`config.mk`:
```
export PLATFORM = asap7
export DESIGN_NAME = clk_div_meter
export DESIGN_NICKNAME = d
export VERILOG_FILES = /design/src/rtl/clk_div_meter.sv
export SDC_FILE = /design/constraint.sdc
export NUM_CORES = 1
export LEC_CHECK = 0
export BUFFER_PORTS_ARGS = -buffer_cell BUFx4_ASAP7_75t_R
export CAP_MARGIN = 0
export CORE_ASPECT_RATIO = 0.7
export CORE_UTILIZATION = 63
export CORNER = TC
export DETAILED_ROUTE_END_ITERATION = 8
export PLACE_DENSITY = 0.93
export REMOVE_ABC_BUFFERS = 1
export SETUP_SLACK_MARGIN = 2.0
export SLEW_MARGIN = 20
export SYNTH_ARGS = -nofsm -noshare
export SYNTH_HDL_FRONTEND = slang
export SYNTH_SLANG_ARGS = --single-unit
```
`constraint.sdc`:
```
# times in ps, capacitances in fF
create_clock -name clk_in -period 490 [get_ports clk_in]
set_input_delay 49 -clock clk_in [delete_from_list [all_inputs] [get_ports clk_in]]
set_output_delay 49 -clock clk_in [all_outputs]
set_load 5 [all_outputs]
```
`src/rtl/clk_div_meter.sv`:
```
// Measures high time, low time and period of a slow clock in clk_in cycles, with
// parity/balance flags, lock detection and a sticky timeout. dbg_state: 0 IDLE, 1 SYNC, 2 MEAS.
module clk_div_meter #(
  parameter int WIDTH    = 7,
  parameter int LOCK_CNT = 3
) (
  input  logic             clk_in,
  input  logic             rst,
  input  logic             div_clk,
  output logic [WIDTH-1:0] high_time,
  output logic [WIDTH-1:0] low_time,
  output logic [WIDTH:0]   period,
  output logic             meas_valid,
  output logic             odd_ratio,
  output logic             balanced,
  output logic             locked,
  output logic             timeout,
  output logic [1:0]       dbg_state
);
  // meas_valid is a one-cycle strobe with no ready/back-pressure: period,
  // high_time, low_time and the flags are stable from the strobe until the next one.
  typedef enum logic [1:0] {
    ST_IDLE = 2'd0,
    ST_SYNC = 2'd1,
    ST_MEAS = 2'd2
  } state_t;

  localparam logic [WIDTH-1:0] RUN_MAX  = '1;
  localparam logic [3:0]       LOCK_MAX = 4'(LOCK_CNT);

  state_t           r_state;
  state_t           w_state_next;
  logic             r_sync1;
  logic             r_s;
  logic             r_s_d;
  logic [WIDTH-1:0] r_hi_run;
  logic [WIDTH-1:0] r_lo_run;
  logic [3:0]       r_match_cnt;
  logic             r_first;
  logic             w_rise;
  logic             w_fall;
  logic             w_sat;
  logic             w_take_high;
  logic             w_take_meas;
  logic             w_timeout;
  logic [WIDTH:0]   w_period_new;
  logic [3:0]       w_match_next;

  assign w_rise       = r_s & ~r_s_d;
  assign w_fall       = ~r_s & r_s_d;
  assign w_sat        = (r_hi_run == RUN_MAX) || (r_lo_run == RUN_MAX);
  assign w_period_new = {1'b0, high_time} + {1'b0, r_lo_run};
  assign dbg_state    = r_state;

  always_ff @(posedge clk_in) begin
    if (rst) begin
      r_state <= ST_IDLE;
    end else begin
      r_state <= w_state_next;
    end
  end

  always_comb begin
    w_state_next = r_state;
    w_take_high  = 1'b0;
    w_take_meas  = 1'b0;
    w_timeout    = 1'b0;
    case (r_state)
      ST_IDLE: begin
        if (w_rise) w_state_next = ST_SYNC;
      end
      ST_SYNC, ST_MEAS: begin
        // A saturated run counter wins over a coincident edge; that edge is dropped.
        if (w_sat) begin
          w_timeout    = 1'b1;
          w_state_next = ST_IDLE;
        end else if (w_fall) begin
          w_take_high  = 1'b1;
          w_state_next = ST_MEAS;
        end else if (w_rise && (r_state == ST_MEAS)) begin
          w_take_meas  = 1'b1;
        end
      end
      default: w_state_next = ST_IDLE;
    endcase
  end

  // The first period after SYNC is compared against a stale value, so it never counts.
  always_comb begin
    w_match_next = 4'd0;
    if (!r_first && (w_period_new == period)) begin
      w_match_next = (r_match_cnt >= LOCK_MAX) ? LOCK_MAX : r_match_cnt + 4'd1;
    end
  end

  always_ff @(posedge clk_in) begin
    if (rst) begin
      r_sync1     <= 1'b0;
      r_s         <= 1'b0;
      r_s_d       <= 1'b0;
      r_hi_run    <= '0;
      r_lo_run    <= '0;
      r_match_cnt <= 4'd0;
      r_first     <= 1'b0;
      high_time   <= '0;
      low_time    <= '0;
      period      <= '0;
      meas_valid  <= 1'b0;
      odd_ratio   <= 1'b0;
      balanced    <= 1'b0;
      locked      <= 1'b0;
      timeout     <= 1'b0;
    end else begin
      r_sync1    <= div_clk;
      r_s        <= r_sync1;
      r_s_d      <= r_s;
      meas_valid <= 1'b0;

      if (w_timeout) begin
        r_hi_run <= '0;
        r_lo_run <= '0;
      end else if (r_s) begin
        if (r_hi_run != RUN_MAX) r_hi_run <= r_hi_run + 1'b1;
        if (w_rise) r_lo_run <= '0;
      end else begin
        if (r_lo_run != RUN_MAX) r_lo_run <= r_lo_run + 1'b1;
        if (w_fall) r_hi_run <= '0;
      end

      if (w_take_high) begin
        high_time <= r_hi_run;
        if (r_state == ST_SYNC) r_first <= 1'b1;
      end

      if (w_take_meas) begin
        low_time    <= r_lo_run;
        period      <= w_period_new;
        meas_valid  <= 1'b1;
        odd_ratio   <= w_period_new[0];
        balanced    <= (high_time == r_lo_run);
        timeout     <= 1'b0;
        r_match_cnt <= w_match_next;
        locked      <= (w_match_next >= LOCK_MAX);
        r_first     <= 1'b0;
      end

      if (w_timeout) begin
        timeout     <= 1'b1;
        locked      <= 1'b0;
        r_match_cnt <= 4'd0;
      end
    end
  end
endmodule

```
# After elaboration in Yosys (flattened, before gate mapping)
# Index checks and enable logic that the tools add are counted.
[word_totals]
in_bits = 3
register_bits = 51
[classes]
n_eq_ne = 12
n_mux = 24
n_addsub = 4
reduce_logical = 15
bitwise = 4
order_cmp = 2
[op_table]
columns = ["cell", "n"]
rows = [
  ["7-bit 2-to-1 mux", 6],
  ["7-bit by 1-bit adder with 7-bit output (second input constant)", 2],
  ["7-bit equality test (second input constant)", 2],
  ["7-bit != test (second input constant)", 2],
  ["1-bit 2-to-1 mux", 12],
  ["7-bit by 7-bit adder with 8-bit output", 1],
  ["8-bit equality test", 1],
  ["4-bit by 2-bit greater-or-equal comparator with 1-bit output (second input constant)", 2],
  ["4-bit 2-to-1 mux", 2],
  ["2-bit AND reduction", 4],
  ["7-bit equality test", 1],
  ["2-bit 2-to-1 mux", 3],
  ["2-bit nonzero test", 3],
  ["2-bit OR reduction", 3],
  ["4-bit by 1-bit adder with 4-bit output (second input constant)", 1],
  ["2-bit by 1-bit != test with 1-bit output (second input constant)", 2],
  ["2-bit one-hot mux with 2 select lines", 1],
  ["3-bit != test (second input constant)", 1],
  ["1-bit bitwise AND", 2],
  ["2-bit by 1-bit equality test with 1-bit output (second input constant)", 1],
  ["2-bit equality test (second input constant)", 1],
  ["1-bit logical AND", 2],
  ["2-bit zero test", 1],
  ["2-bit != test (second input constant)", 1],
  ["other kinds (3)", 4],
]

# Depth between registers and ports, before layout
# Gate-level depths: netlist of the first run.
[logic_depth]
ltp_word = 9
mapped_depth = 10

# Worst setup path after synthesis of the first run
# OpenSTA, ideal clock, no wires.
[synth_timing]
path_type = "register -> register"
start = "register high_time[1]"
end = "register r_match_cnt[1]"
path_stages_with_launch = 9
required_time_ps = 470.6
setup_slack_ps = 148.2
arrival_time_ps = 322.5
path_cell_list = "DFFHQNx1 > INVx1 > FAx1 > MAJx2 > MAJx2 > XNOR2x2 > XNOR2x2 > AND5x1 > OA21x2"
[synth_between]
elab_chain_cells = 4
[synth_lines]
columns = ["element", "line_no", "source"]
rows = [
  ["start, declared", "10", "output logic [WIDTH-1:0] high_time,"],
  ["start signal, assigned", "131", "high_time <= r_hi_run;"],
  ["7-bit by 7-bit adder with 8-bit output", "52", "assign w_period_new = {1'b0, high_time} + {1'b0, r_lo_run};"],
  ["8-bit equality test", "91", "if (!r_first && (w_period_new == period)) begin"],
  ["1-bit logical AND", "91", ""],
  ["4-bit 2-to-1 mux", "91", ""],
  ["end signal, assigned", "142", "r_match_cnt <= w_match_next;"],
  ["end, declared", "38", "logic [3:0] r_match_cnt;"],
]
# No other way between the ends.
# A chain may end at the register's enable or synchronous reset.

# Worst setup path in the final report of the first run
[layout_timing]
start = "register r_lo_run[1]"
end = "register r_match_cnt[1]"
[layout_between]
elab_chain_cells = 5
word_cells_on_any_way = 11
cone_classes = "1 x add/sub; 2 x eq/ne; 5 x mux; 3 x reduce/logical"
[layout_lines]
columns = ["element", "line_no", "source"]
rows = [
  ["start, declared", "37", "logic [WIDTH-1:0] r_lo_run;"],
  ["start signal, assigned", "126", "if (r_lo_run != RUN_MAX) r_lo_run <= r_lo_run + 1'b1;"],
  ["branches (longest 5 deep; another with 7-bit by 7-bit adder with 8-bit output)", "n/a", ""],
]
# Several ways; the timed one is not identified.

==> run summary, run 1 <==
• **result of the run** finished clean
• **post-detailed-placement cell area** 41.2 um^2
• **Diodes inserted** 0
• **GRT overflow** 0
• **last weighted congestion value of the routability-driven placer** 0.559
• **H-Tree Depth** 2
• **setup slack of the most critical reg-to-reg path** 130 ps
• **Worst Path Class, Setup** register to register
• **startpoint kind of the worst setup timing path** register
• **vias per cell** 7.43
• **endpoint required time on the critical path** 538 ps
• **worst slew pin tran** 134 ps
• **final critical path time including I/O delays and setup** 360 ps
• **Slew Viols, Final** 0
• **synthesized area per cell** 0.131 um^2
• **total internal power** 149 uW
• **area of the placeable core** 57.3 um^2
• **routed length on M2** 299 um
• **fraction of power consumed by combinational cells** 0.087
• **most repeated cell in the gate-level netlist after synthesis** DFFHQNx1
• **top_reg_cell synth** DFFHQNx1
• **sequential element share of the synthesized area** 0.368
• **sequential share of power** 0.595
• **post-detailed-route wirelength per cell** 1.95 um
• **clk sink count** 48
• **Tcrit/Tclk final** 0.735
• **Detail Route M4 WL** 82 um
• **remaining number of nets flagged by the antenna check after routing** 0
• **Clock power frac** 0.318
• **Synth top area share** 0.368
• **P per Cell Area** 4780 nW/um^2
• **Residual DRC** 0
• **growth of design area from synthesis to finish** 10.4%
• **Max Fclk** 2.78 GHz
• **number of input and output port buffers inserted** 31
• **die area** 95.9 um^2
• **number of search-and-repair iterations in the first detailed-routing pass** 6
• **GRT Total Usage** 0.0950
• **Hold Fails Final Rpt** 0
• **VDD IR-drop max** 2.54 mV
• **final total negative setup slack** 0 ps
• **class of the tightest hold or removal check** input port to register
• **setup violators final** 0
• **via count of the first global-routing pass** 2361
• **cts bufs inserted** 5
• **post_cts resized** 0
• **M3 layer wire length in the routed design** 305 um
• **share of layout cells above drive strength 1** 0.398
• **number of buffers inserted by hold repair at cts** 0
• **standby leakage power** 0.0432 uW
• **Chip Width** 11.3 um
• **Gate Count Post-Synth** 290
• **initial standard-cell utilization of the core** 0.663
• **DIE HEIGHT** 8.50 um
• **total half-perimeter wirelength after legalization and detailed placement** 534 um
• **Clock transition at path regs** 46 ps
• **io pins** 32
• **vias** 2674
• **root buffer selected by CTS** BUFx2
• **data arrival time of the critical path** 408 ps
• **mapped cell area** 38.0 um^2
• **RSZ-0062 raised after global routing** false
• **post-synth top area cell** DFFHQNx1
• **largest net degree at the start of global routing** 18
• **latest clock arrival within the worst-skew pair** 60 ps
• **top cells by count, synth** DFFHQNx1 (48), INVx1 (43), XNOR2x2 (20)
• **leading post-synthesis cells by cell area** DFFHQNx1 (37%), XNOR2x2 (8.4%), INVx1 (4.9%), OA211x2 (4.3%), OA21x2 (4.3%)
• **number of distinct library cells after synthesis** 38
• **switching component of the power** 51.2 uW
• **max_cap viols** 0
• **global-route wire length before repair** 1130 um
• **drt first-iter violations** 76
• **Routed WL** 703 um
• **number of synthesized register bits** 48
• **Worst Path Max Fanout** 7
• **worst slew slack as a fraction of its limit** 0.581
• **setup skew after layout** 6.46 ps
• **FFs w/ async S/R, synth** 0
• **maximum buffer depth of the clock tree** 2
• **Max Used Layer** M5
• **post-CTS setup buffer count** 0
• **kind of end point of the critical path** register
• **switching share of power** 0.255
• **layout net count** 317
• **Yosys Warn Count** 1
• **area of all placed cells without fillers** 42.0 um^2
• **clock tree from TritonCTS** built
• **number of placement rows** 23
==> cells in the final DEF, fill, tap and decap left out, drive strengths merged, types with 6 or more instances in the layout <==
master  instances
AO21            9
AND3            8
DFFHQN         48
OR2             6
OR3            17
INV            45
OAI22           9
XNOR2          20
AND2           12
OA211          14
BUF            39
NOR2           15
AO32            7
OA21           16
NAND2          13
==> flip-flops by register name (all words and copies together) (netlist names), 2 cells and up <==
signal / count
r_hi_run: 7
r_lo_run: 7
r_match_cnt: 2
dbg_state: 2
period: 8
low_time: 7
high_time: 7
==> area by class of cell <==
type / instances / area, um^2
Inverter: 44 / 2.00
Clock inverter: 1 / 0.117
Clock buffer: 7 / 0.685
Sequential cell: 48 / 14.0
Multi-Input combinational cell: 182 / 20.6
Tap cell: 46 / 1.34
Timing Repair Buffer: 32 / 3.25
Fill cell: 262 / 15.4
==> final timing paths <==
check	startpoint	to	cells after the start
setup / recovery	r_lo_run[1]$_SDFFE_PP0P_	r_match_cnt[1]$_SDFFE_PP0P_	8
hold / removal	rst	r_s_d$_SDFF_PP0_	2
setup reg to reg	r_lo_run[1]$_SDFFE_PP0P_	r_match_cnt[1]$_SDFFE_PP0P_	8
hold reg to reg	r_sync1$_SDFF_PP0_	r_s$_SDFF_PP0_	1
==> power by group through the flow <==
stage / logic (uW) / clock network, uW / registers (uW)
after floorplan: 14.4 / 0 / 124
after global placement: 17.1 / 0 / 125
after detailed placement: 17.3 / 0 / 125
after CTS: 17.4 / 63.8 / 119
after global routing: 18.1 / 67.1 / 120
final: 17.4 / 63.8 / 119
==> cells by family (layout without fill, tap and decap cells) <==
| logic type | count (synthesis) | in the layout | synth area share |
|---|---|---|---|
| simple gates | 83 | 83 | 0.201 |
| compound gates | 70 | 70 | 0.219 |
| buf+inv | 60 | 84 | 0.0905 |
| flops | 48 | 48 | 0.368 |
| xor+xnor | 24 | 24 | 0.101 |
| fa+ha+maj | 5 | 5 | 0.0192 |
==> stage by stage <==
stage	utilization	instances	hold WS, ps	total power (uW)	setup slack (ps)
2_1_floorplan	-	274	44.5	139	148
3_3_place_gp	0.718	352	50.9	142	144
3_5_place_dp	0.718	352	50.2	142	136
4_1_cts	0.732	360	4.04	201	131
5_1_grt	0.732	360	0.571	205	117
6_report	0.732	360	4.48	201	130
==> critical path, cell delays in order, from the launching register on <==
cell and delay [ps]:
DFFHQNx1 84, INVx1 29, FAx1 41, MAJx2 36
MAJx2 25, XNOR2x2 38, XNOR2x2 32, AND5x1 41
OA21x2 22
==> per-layer routing <==
metal / global-route usage / up-vias
M5: 0.0255 / 0
M6: 0 / 0
M1: - / 1032
M4: 0.0312 / 21
M3: 0.169 / 191
M2: 0.238 / 1430
M7: 0 / -
No activity file was read; power rests on OpenSTA's default activity.
==> inputs of run 2 (changes only) <==
ABC_AREA = 1   (was not set)
CORE_UTILIZATION = 59   (was 63)
PLACE_DENSITY = 0.88   (was 0.93)
clock period = 340 ps   (was 490 ps; I/O delays follow)
==> run 2 against run 1 <==
  * Count of clock-buffer cells in the layout shrank 1
  * First-iteration DRC count shrank 45%
  * Critical endpoint unchanged
  * Die area grew 16%
  * Area after synthesis grew 12%
  * Sequential cell count is the same
  * Largest cell class unchanged
  * Largest power group unchanged
  * Clock power grew 71%
  * Worst setup slack lost 120 ps
  * Highest routed layer unchanged
==> run summary, run 2 <==
• **result of the run** finished clean
• **worst hold path startpoint** div_clk
• **sequential element share of the synthesized area** 0.328
• **kind of end point of the critical path** register
• **H-Tree Depth** 2
• **RSZ-0062 raised after global routing** true
• **endpoint required time on the critical path** 389 ps
• **P per Cell Area** 6440 nW/um^2
• **most frequent standard cell in the layout excluding fill and tap cells** INVx1
• **largest net degree at the start of global routing** 19
• **number of flip-flops under the largest register name** 8
• **worst r2r src** r_lo_run[0]$_SDFFE_PP0P_
• **Worst Path Class, Setup** register to register
• **max incr delay on CP** 74 ps
• **Slew Viols, Final** 0
• **number of distinct library cells after synthesis** 33
• **Synth top area share** 0.328
• **leading post-synthesis cells by cell area** DFFHQNx1 (33%), NOR2x1 (7.2%), NAND2x1 (6.6%), INVx1 (6.5%), AO21x1 (4.7%)
• **clock tree from TritonCTS** built
• **Routed WL** 757 um
• **number of input and output port buffers inserted** 31
• **final critical path time including I/O delays and setup** 333 ps
• **growth of design area from synthesis to finish** 16.2%
• **cts bufs inserted** 5
• **global-route wire length before repair** 1260 um
• **core occupancy in the finished layout** 0.699
• **worst slew slack as a fraction of its limit** 0.757
• **number of search-and-repair iterations in the first detailed-routing pass** 3
• **worst slew pin tran** 77.7 ps
• **data arrival time of the critical path** 382 ps
• **io pins** 32
• **routing layer with the top usage in global route** M2
• **number of placement rows** 26
• **root buffer selected by CTS** BUFx2
• **GRT M3 Usage** 0.163
• **Chip Width** 12.2 um
• **worst setup path start** r_lo_run[0]$_SDFFE_PP0P_
• **area of all placed cells without fillers** 49.6 um^2
• **standby leakage power** 0.0524 uW
• **post-detailed-placement cell area** 48.2 um^2
• **mapped cell area** 42.6 um^2
• **layout net count** 405
• **drt first-iter violations** 42
• **vias per cell** 6.50
• **synthesized area per cell** 0.123 um^2
• **remaining number of nets flagged by the antenna check after routing** 0
• **Diodes inserted** 0
• **last weighted congestion value of the routability-driven placer** 0.584
• **initial standard-cell utilization of the core** 0.602
• **Max Fclk** 3.01 GHz
• **highest-count cells in the layout ignoring fill and taps** INVx1 (63), DFFHQNx1 (48), NOR2x1 (34)
• **GR M4 Demand/Resource** 0.0361
• **CP most frequent cell** NOR2x1
• **vias** 2951
• **Largest Register** period
• **top cells by count, synth** INVx1 (63), DFFHQNx1 (48), NOR2x1 (35)
• **DIE HEIGHT** 9.11 um
• **GRT overflow** 0
• **setup skew after layout** 8.83 ps
• **top_reg_cell synth** DFFHQNx1
• **final total negative setup slack** 0 ps
• **library cell contributing the largest single delay on the critical path** DFFHQNx1
• **most repeated cell in the gate-level netlist after synthesis** INVx1
• **die area** 111 um^2
• **Worst Path Max Fanout** 4
• **clk sink count** 48
• **area of the placeable core** 70.9 um^2
• **Tcrit/Tclk final** 0.978
• **Gate Count Post-Synth** 348
• **startpoint kind of the worst setup timing path** register
• **Hold Fails Final Rpt** 0
• **global-route M2 utilization** 0.217
• **class of the tightest hold or removal check** input port to register
• **post-synth top area cell** DFFHQNx1
• **Residual DRC** 0
• **Yosys Warn Count** 1
• **total half-perimeter wirelength after legalization and detailed placement** 608 um
• **post-detailed-route wirelength per cell** 1.67 um
• **setup violators final** 0
• **FFs w/ async S/R, synth** 0
• **cell-by-cell listing of the critical path** NOR2x1 > FAx1 > BUFx3 > OAI21x1 > AO21x1 > NOR2x1 > OAI21x1 > AOI21x1 > NAND2x1 > NOR2x1 > AOI21x1 > NOR3x1
• **number of synthesized register bits** 48
• **latest clock arrival within the worst-skew pair** 62 ps
• **Clock transition at path regs** 53 ps
• **GRT Total Usage** 0.0895
• **maximum buffer depth of the clock tree** 2
• **VDD IR-drop max** 3.21 mV
• **share of layout cells above drive strength 1** 0.316
• **via count of the first global-routing pass** 2778
• **max_cap viols** 0
==> run 2: final timing paths <==
check | slack, ps | end | depth (start not counted)
worst max-delay path | 7 | r_match_cnt[1]$_SDFFE_PP0P_ | 12
worst min-delay path | 7 | r_sync1$_SDFF_PP0_ | 3
worst max register to register | 7 | r_match_cnt[1]$_SDFFE_PP0P_ | 12
worst min register to register | 49 | r_s$_SDFF_PP0_ | 1
==> run 2: through the flow <==
step	std cells	hold slack, ps	setup slack (ps)	total power (uW)
5_1_grt	454	3.34	-7.46	325
4_1_cts	452	7.44	2.88	319
2_1_floorplan	336	28.7	-24.8	207
3_3_place_gp	442	49.4	11.7	217
6_report	454	7.24	7.43	319
3_5_place_dp	442	50.0	8.77	217
==> run 2: where the power goes <==
part           leakage, uW  internal, uW  switching (uW)  total, uW
Combinational       0.0405          18.0            22.4       40.4
Sequential          0.0105           168            2.08        170
Clock              0.00129          47.6            60.9        109
==> run 2: cell type report <==
cell class | count | area, um^2
repair buffers | 58 | 5.55
inverters | 64 | 2.81
flip-flops and latches | 48 | 14.0
fillers | 369 | 21.3
well taps | 52 | 1.52
clock buffers | 6 | 0.802
clock inverters | 2 | 0.190
multi-input cells | 224 | 24.7
==> run 2: layer usage <==
metal | routed length (um) | part of all wire
M3 | 327 | 0.43
M7 | 0 | 0
M4 | 95 | 0.13
M5 | 14 | 0.018
M6 | 0 | 0
M2 | 320 | 0.42
==> run 2: cell families after synthesis <==
family,after synthesis,synth area share
AND/OR/NAND/NOR,127,0.296
XOR/XNOR,16,0.0602
AO/OA/AOI/OAI,80,0.216
adder cells (fa/ha/maj),1,0.00479
flip-flops,48,0.328
buffers and inverters,76,0.0944
==> run 2: repair_timing <==
action	CTS	global route
hold buffers	2	0
resized for setup	0	1
hold endpoints to repair	4	0
setup buffers	0	2
endpoints found under the setup margin	0	24
==> run 2: worst max-delay path: cells and delay by family, from the launching register on <==
| family | cells | cell delay, ps |
|---|---|---|
| AND/OR/NAND/NOR | 5 | 88 |
| buffers and inverters | 1 | 27 |
| AO/OA/AOI/OAI | 5 | 84 |
| adder cells (fa/ha/maj) | 1 | 47 |
| flip-flops | 1 | 74 |
==> inputs of run 3 (changes only) <==
GPL_TIMING_DRIVEN = 0   (was not set)
SETUP_SLACK_MARGIN = 20.0   (was 2.0)
==> run 3 against run 2 <==
  * Hold slack worse by 6.7 ps
  * Sequential power about the same
  * Cell count up 3.1%
  * Cell area up 4.2%
  * Worst setup slack better by 0.91 ps
  * Sequential cell count unchanged
  * Clock skew down 2.5 ps
  * Fmax up 0.28%
  * Wire length up 22%
  * Power down 0.49%
==> run summary, run 3 (synthesis results as in run 2) <==
• **P per Cell Area** 6150 nW/um^2
• **maximum buffer depth of the clock tree** 2
• **total power** 317 uW
• **share of layout cells above drive strength 1** 0.373
• **final total negative setup slack** 0 ps
• **total half-perimeter wirelength after legalization and detailed placement** 564 um
• **max_cap viols** 0
• **Worst Path Class, Setup** register to register
• **worst slew pin tran** 82.7 ps
• **die area** 111 um^2
• **routing layer with the top usage in global route** M2
• **setup violators final** 0
• **core occupancy in the finished layout** 0.728
• **Largest Register** period
• **setup skew after layout** 6.37 ps
• **Hold Path Depth** 2
• **Diodes inserted** 0
• **standby leakage power** 0.0559 uW
• **number of search-and-repair iterations in the first detailed-routing pass** 4
• **area of the placeable core** 70.9 um^2
• **largest net degree at the start of global routing** 18
• **GRT Total Usage** 0.100
• **area of all placed cells without fillers** 51.6 um^2
• **data arrival time of the critical path** 377 ps
• **result of the run** finished clean
• **global-route wire length before repair** 1400 um
• **GR M4 Demand/Resource** 0.0311
• **DIE HEIGHT** 9.11 um
• **layout net count** 419
• **routed length on M2** 355 um
• **Chip Width** 12.2 um
• **M3 layer wire length in the routed design** 443 um
• **Worst Path Max Fanout** 6
• **Residual DRC** 0
• **Worst Hold Margin** 0.573 ps
• **Clock transition at path regs** 49 ps
• **endpoint required time on the critical path** 385 ps
• **cts bufs inserted** 5
• **drt first-iter violations** 38
• **post-detailed-route wirelength per cell** 1.97 um
• **growth of design area from synthesis to finish** 21.1%
• **GRT M3 Usage** 0.193
• **Tcrit/Tclk final** 0.975
• **most frequent standard cell in the layout excluding fill and tap cells** INVx1
• **Detail Route M4 WL** 105 um
• **kind of end point of the critical path** register
• **post-detailed-placement cell area** 46.1 um^2
• **last weighted congestion value of the routability-driven placer** 0.550
• **root buffer selected by CTS** BUFx2
• **H-Tree Depth** 2
• **startpoint kind of the worst setup timing path** register
• **via count of the first global-routing pass** 2946
• **global-route M2 utilization** 0.241
• **number of placement rows** 26
• **vias per cell** 6.98
• **Hold Fails Final Rpt** 0
• **number of input and output port buffers inserted** 31
• **highest-count cells in the layout ignoring fill and taps** INVx1 (59), DFFHQNx1 (43), BUFx3 (32)
• **Max Fclk** 3.02 GHz
• **class of the tightest hold or removal check** input port to register
• **final critical path time including I/O delays and setup** 332 ps
• **Slew Viols, Final** 0
• **latest clock arrival within the worst-skew pair** 60 ps
• **VDD IR-drop max** 2.82 mV
• **worst slew slack as a fraction of its limit** 0.741
• **io pins** 32
• **number of flip-flops under the largest register name** 8
• **clk sink count** 48
• **Worst R2R Path Depth** 10
• **RSZ-0062 raised after global routing** true
• **GRT overflow** 0
• **vias** 3268
• **clock tree from TritonCTS** built
• **remaining number of nets flagged by the antenna check after routing** 0
• **Routed WL** 924 um
• **initial standard-cell utilization of the core** 0.602
run 3: worst paths after layout:
kind | from | to | slack [ps]
setup / recovery | r_hi_run[0]$_SDFFE_PP0P_ | locked$_SDFFE_PP0P_ | 8
hold / removal | rst | high_time[5]$_SDFFE_PP0P_ | 0.6
setup reg to reg | r_hi_run[0]$_SDFFE_PP0P_ | locked$_SDFFE_PP0P_ | 8
hold reg to reg | r_sync1$_SDFF_PP0_ | r_s$_SDFF_PP0_ | 49
run 3: cell type report:
class	instances	area [um^2]
sequential	48	14.1
tap	52	1.52
timing repair buffer	69	6.77
clock buffer	7	0.773
multi-input combinational	227	25.5
fill	325	19.3
clock inverter	1	0.102
inverter	64	2.93
run 3: what timing repair did:
action / CTS / global route
pin swaps: 8 / 19
setup endpoints to repair: 45 / 40
setup buffers: 30 / 7
gates cloned: 3 / 0
hold endpoints to repair: 1 / 0
hold buffers: 1 / 0
resized for setup: 20 / 8
run 3: worst max-delay path, stage by stage (launching register included):
cell,delay (ps)
DFFHQNx1,71
NOR2x1,20
INVx1,14
OR4x1,47
NOR2x1,24
NAND2x2,17
NAND2x2,30
NOR2x2,36
NAND2x1,24
OAI21x1,16
NOR3x1,15
run 3: routing by layer:
layer	vias up	share of wire
M1	1250	-
M2	1753	0.38
M3	235	0.48
M4	30	0.11
M5	0	0.021
M6	0	0
M7	-	0
run 3: report_power, final:
group / switching, uW / internal, uW / total (uW)
clock: 59.2 / 41.7 / 101
sequential: 3.09 / 168 / 171
combinational: 24.3 / 20.9 / 45.2
run 3: per-stage QoR:
step           setup WS [ps]  cells
2_1_floorplan          -24.8    336
3_3_place_gp           -55.7    419
3_5_place_dp           -58.6    419
4_1_cts                 13.3    461
5_1_grt                -4.66    468
6_report                8.35    468
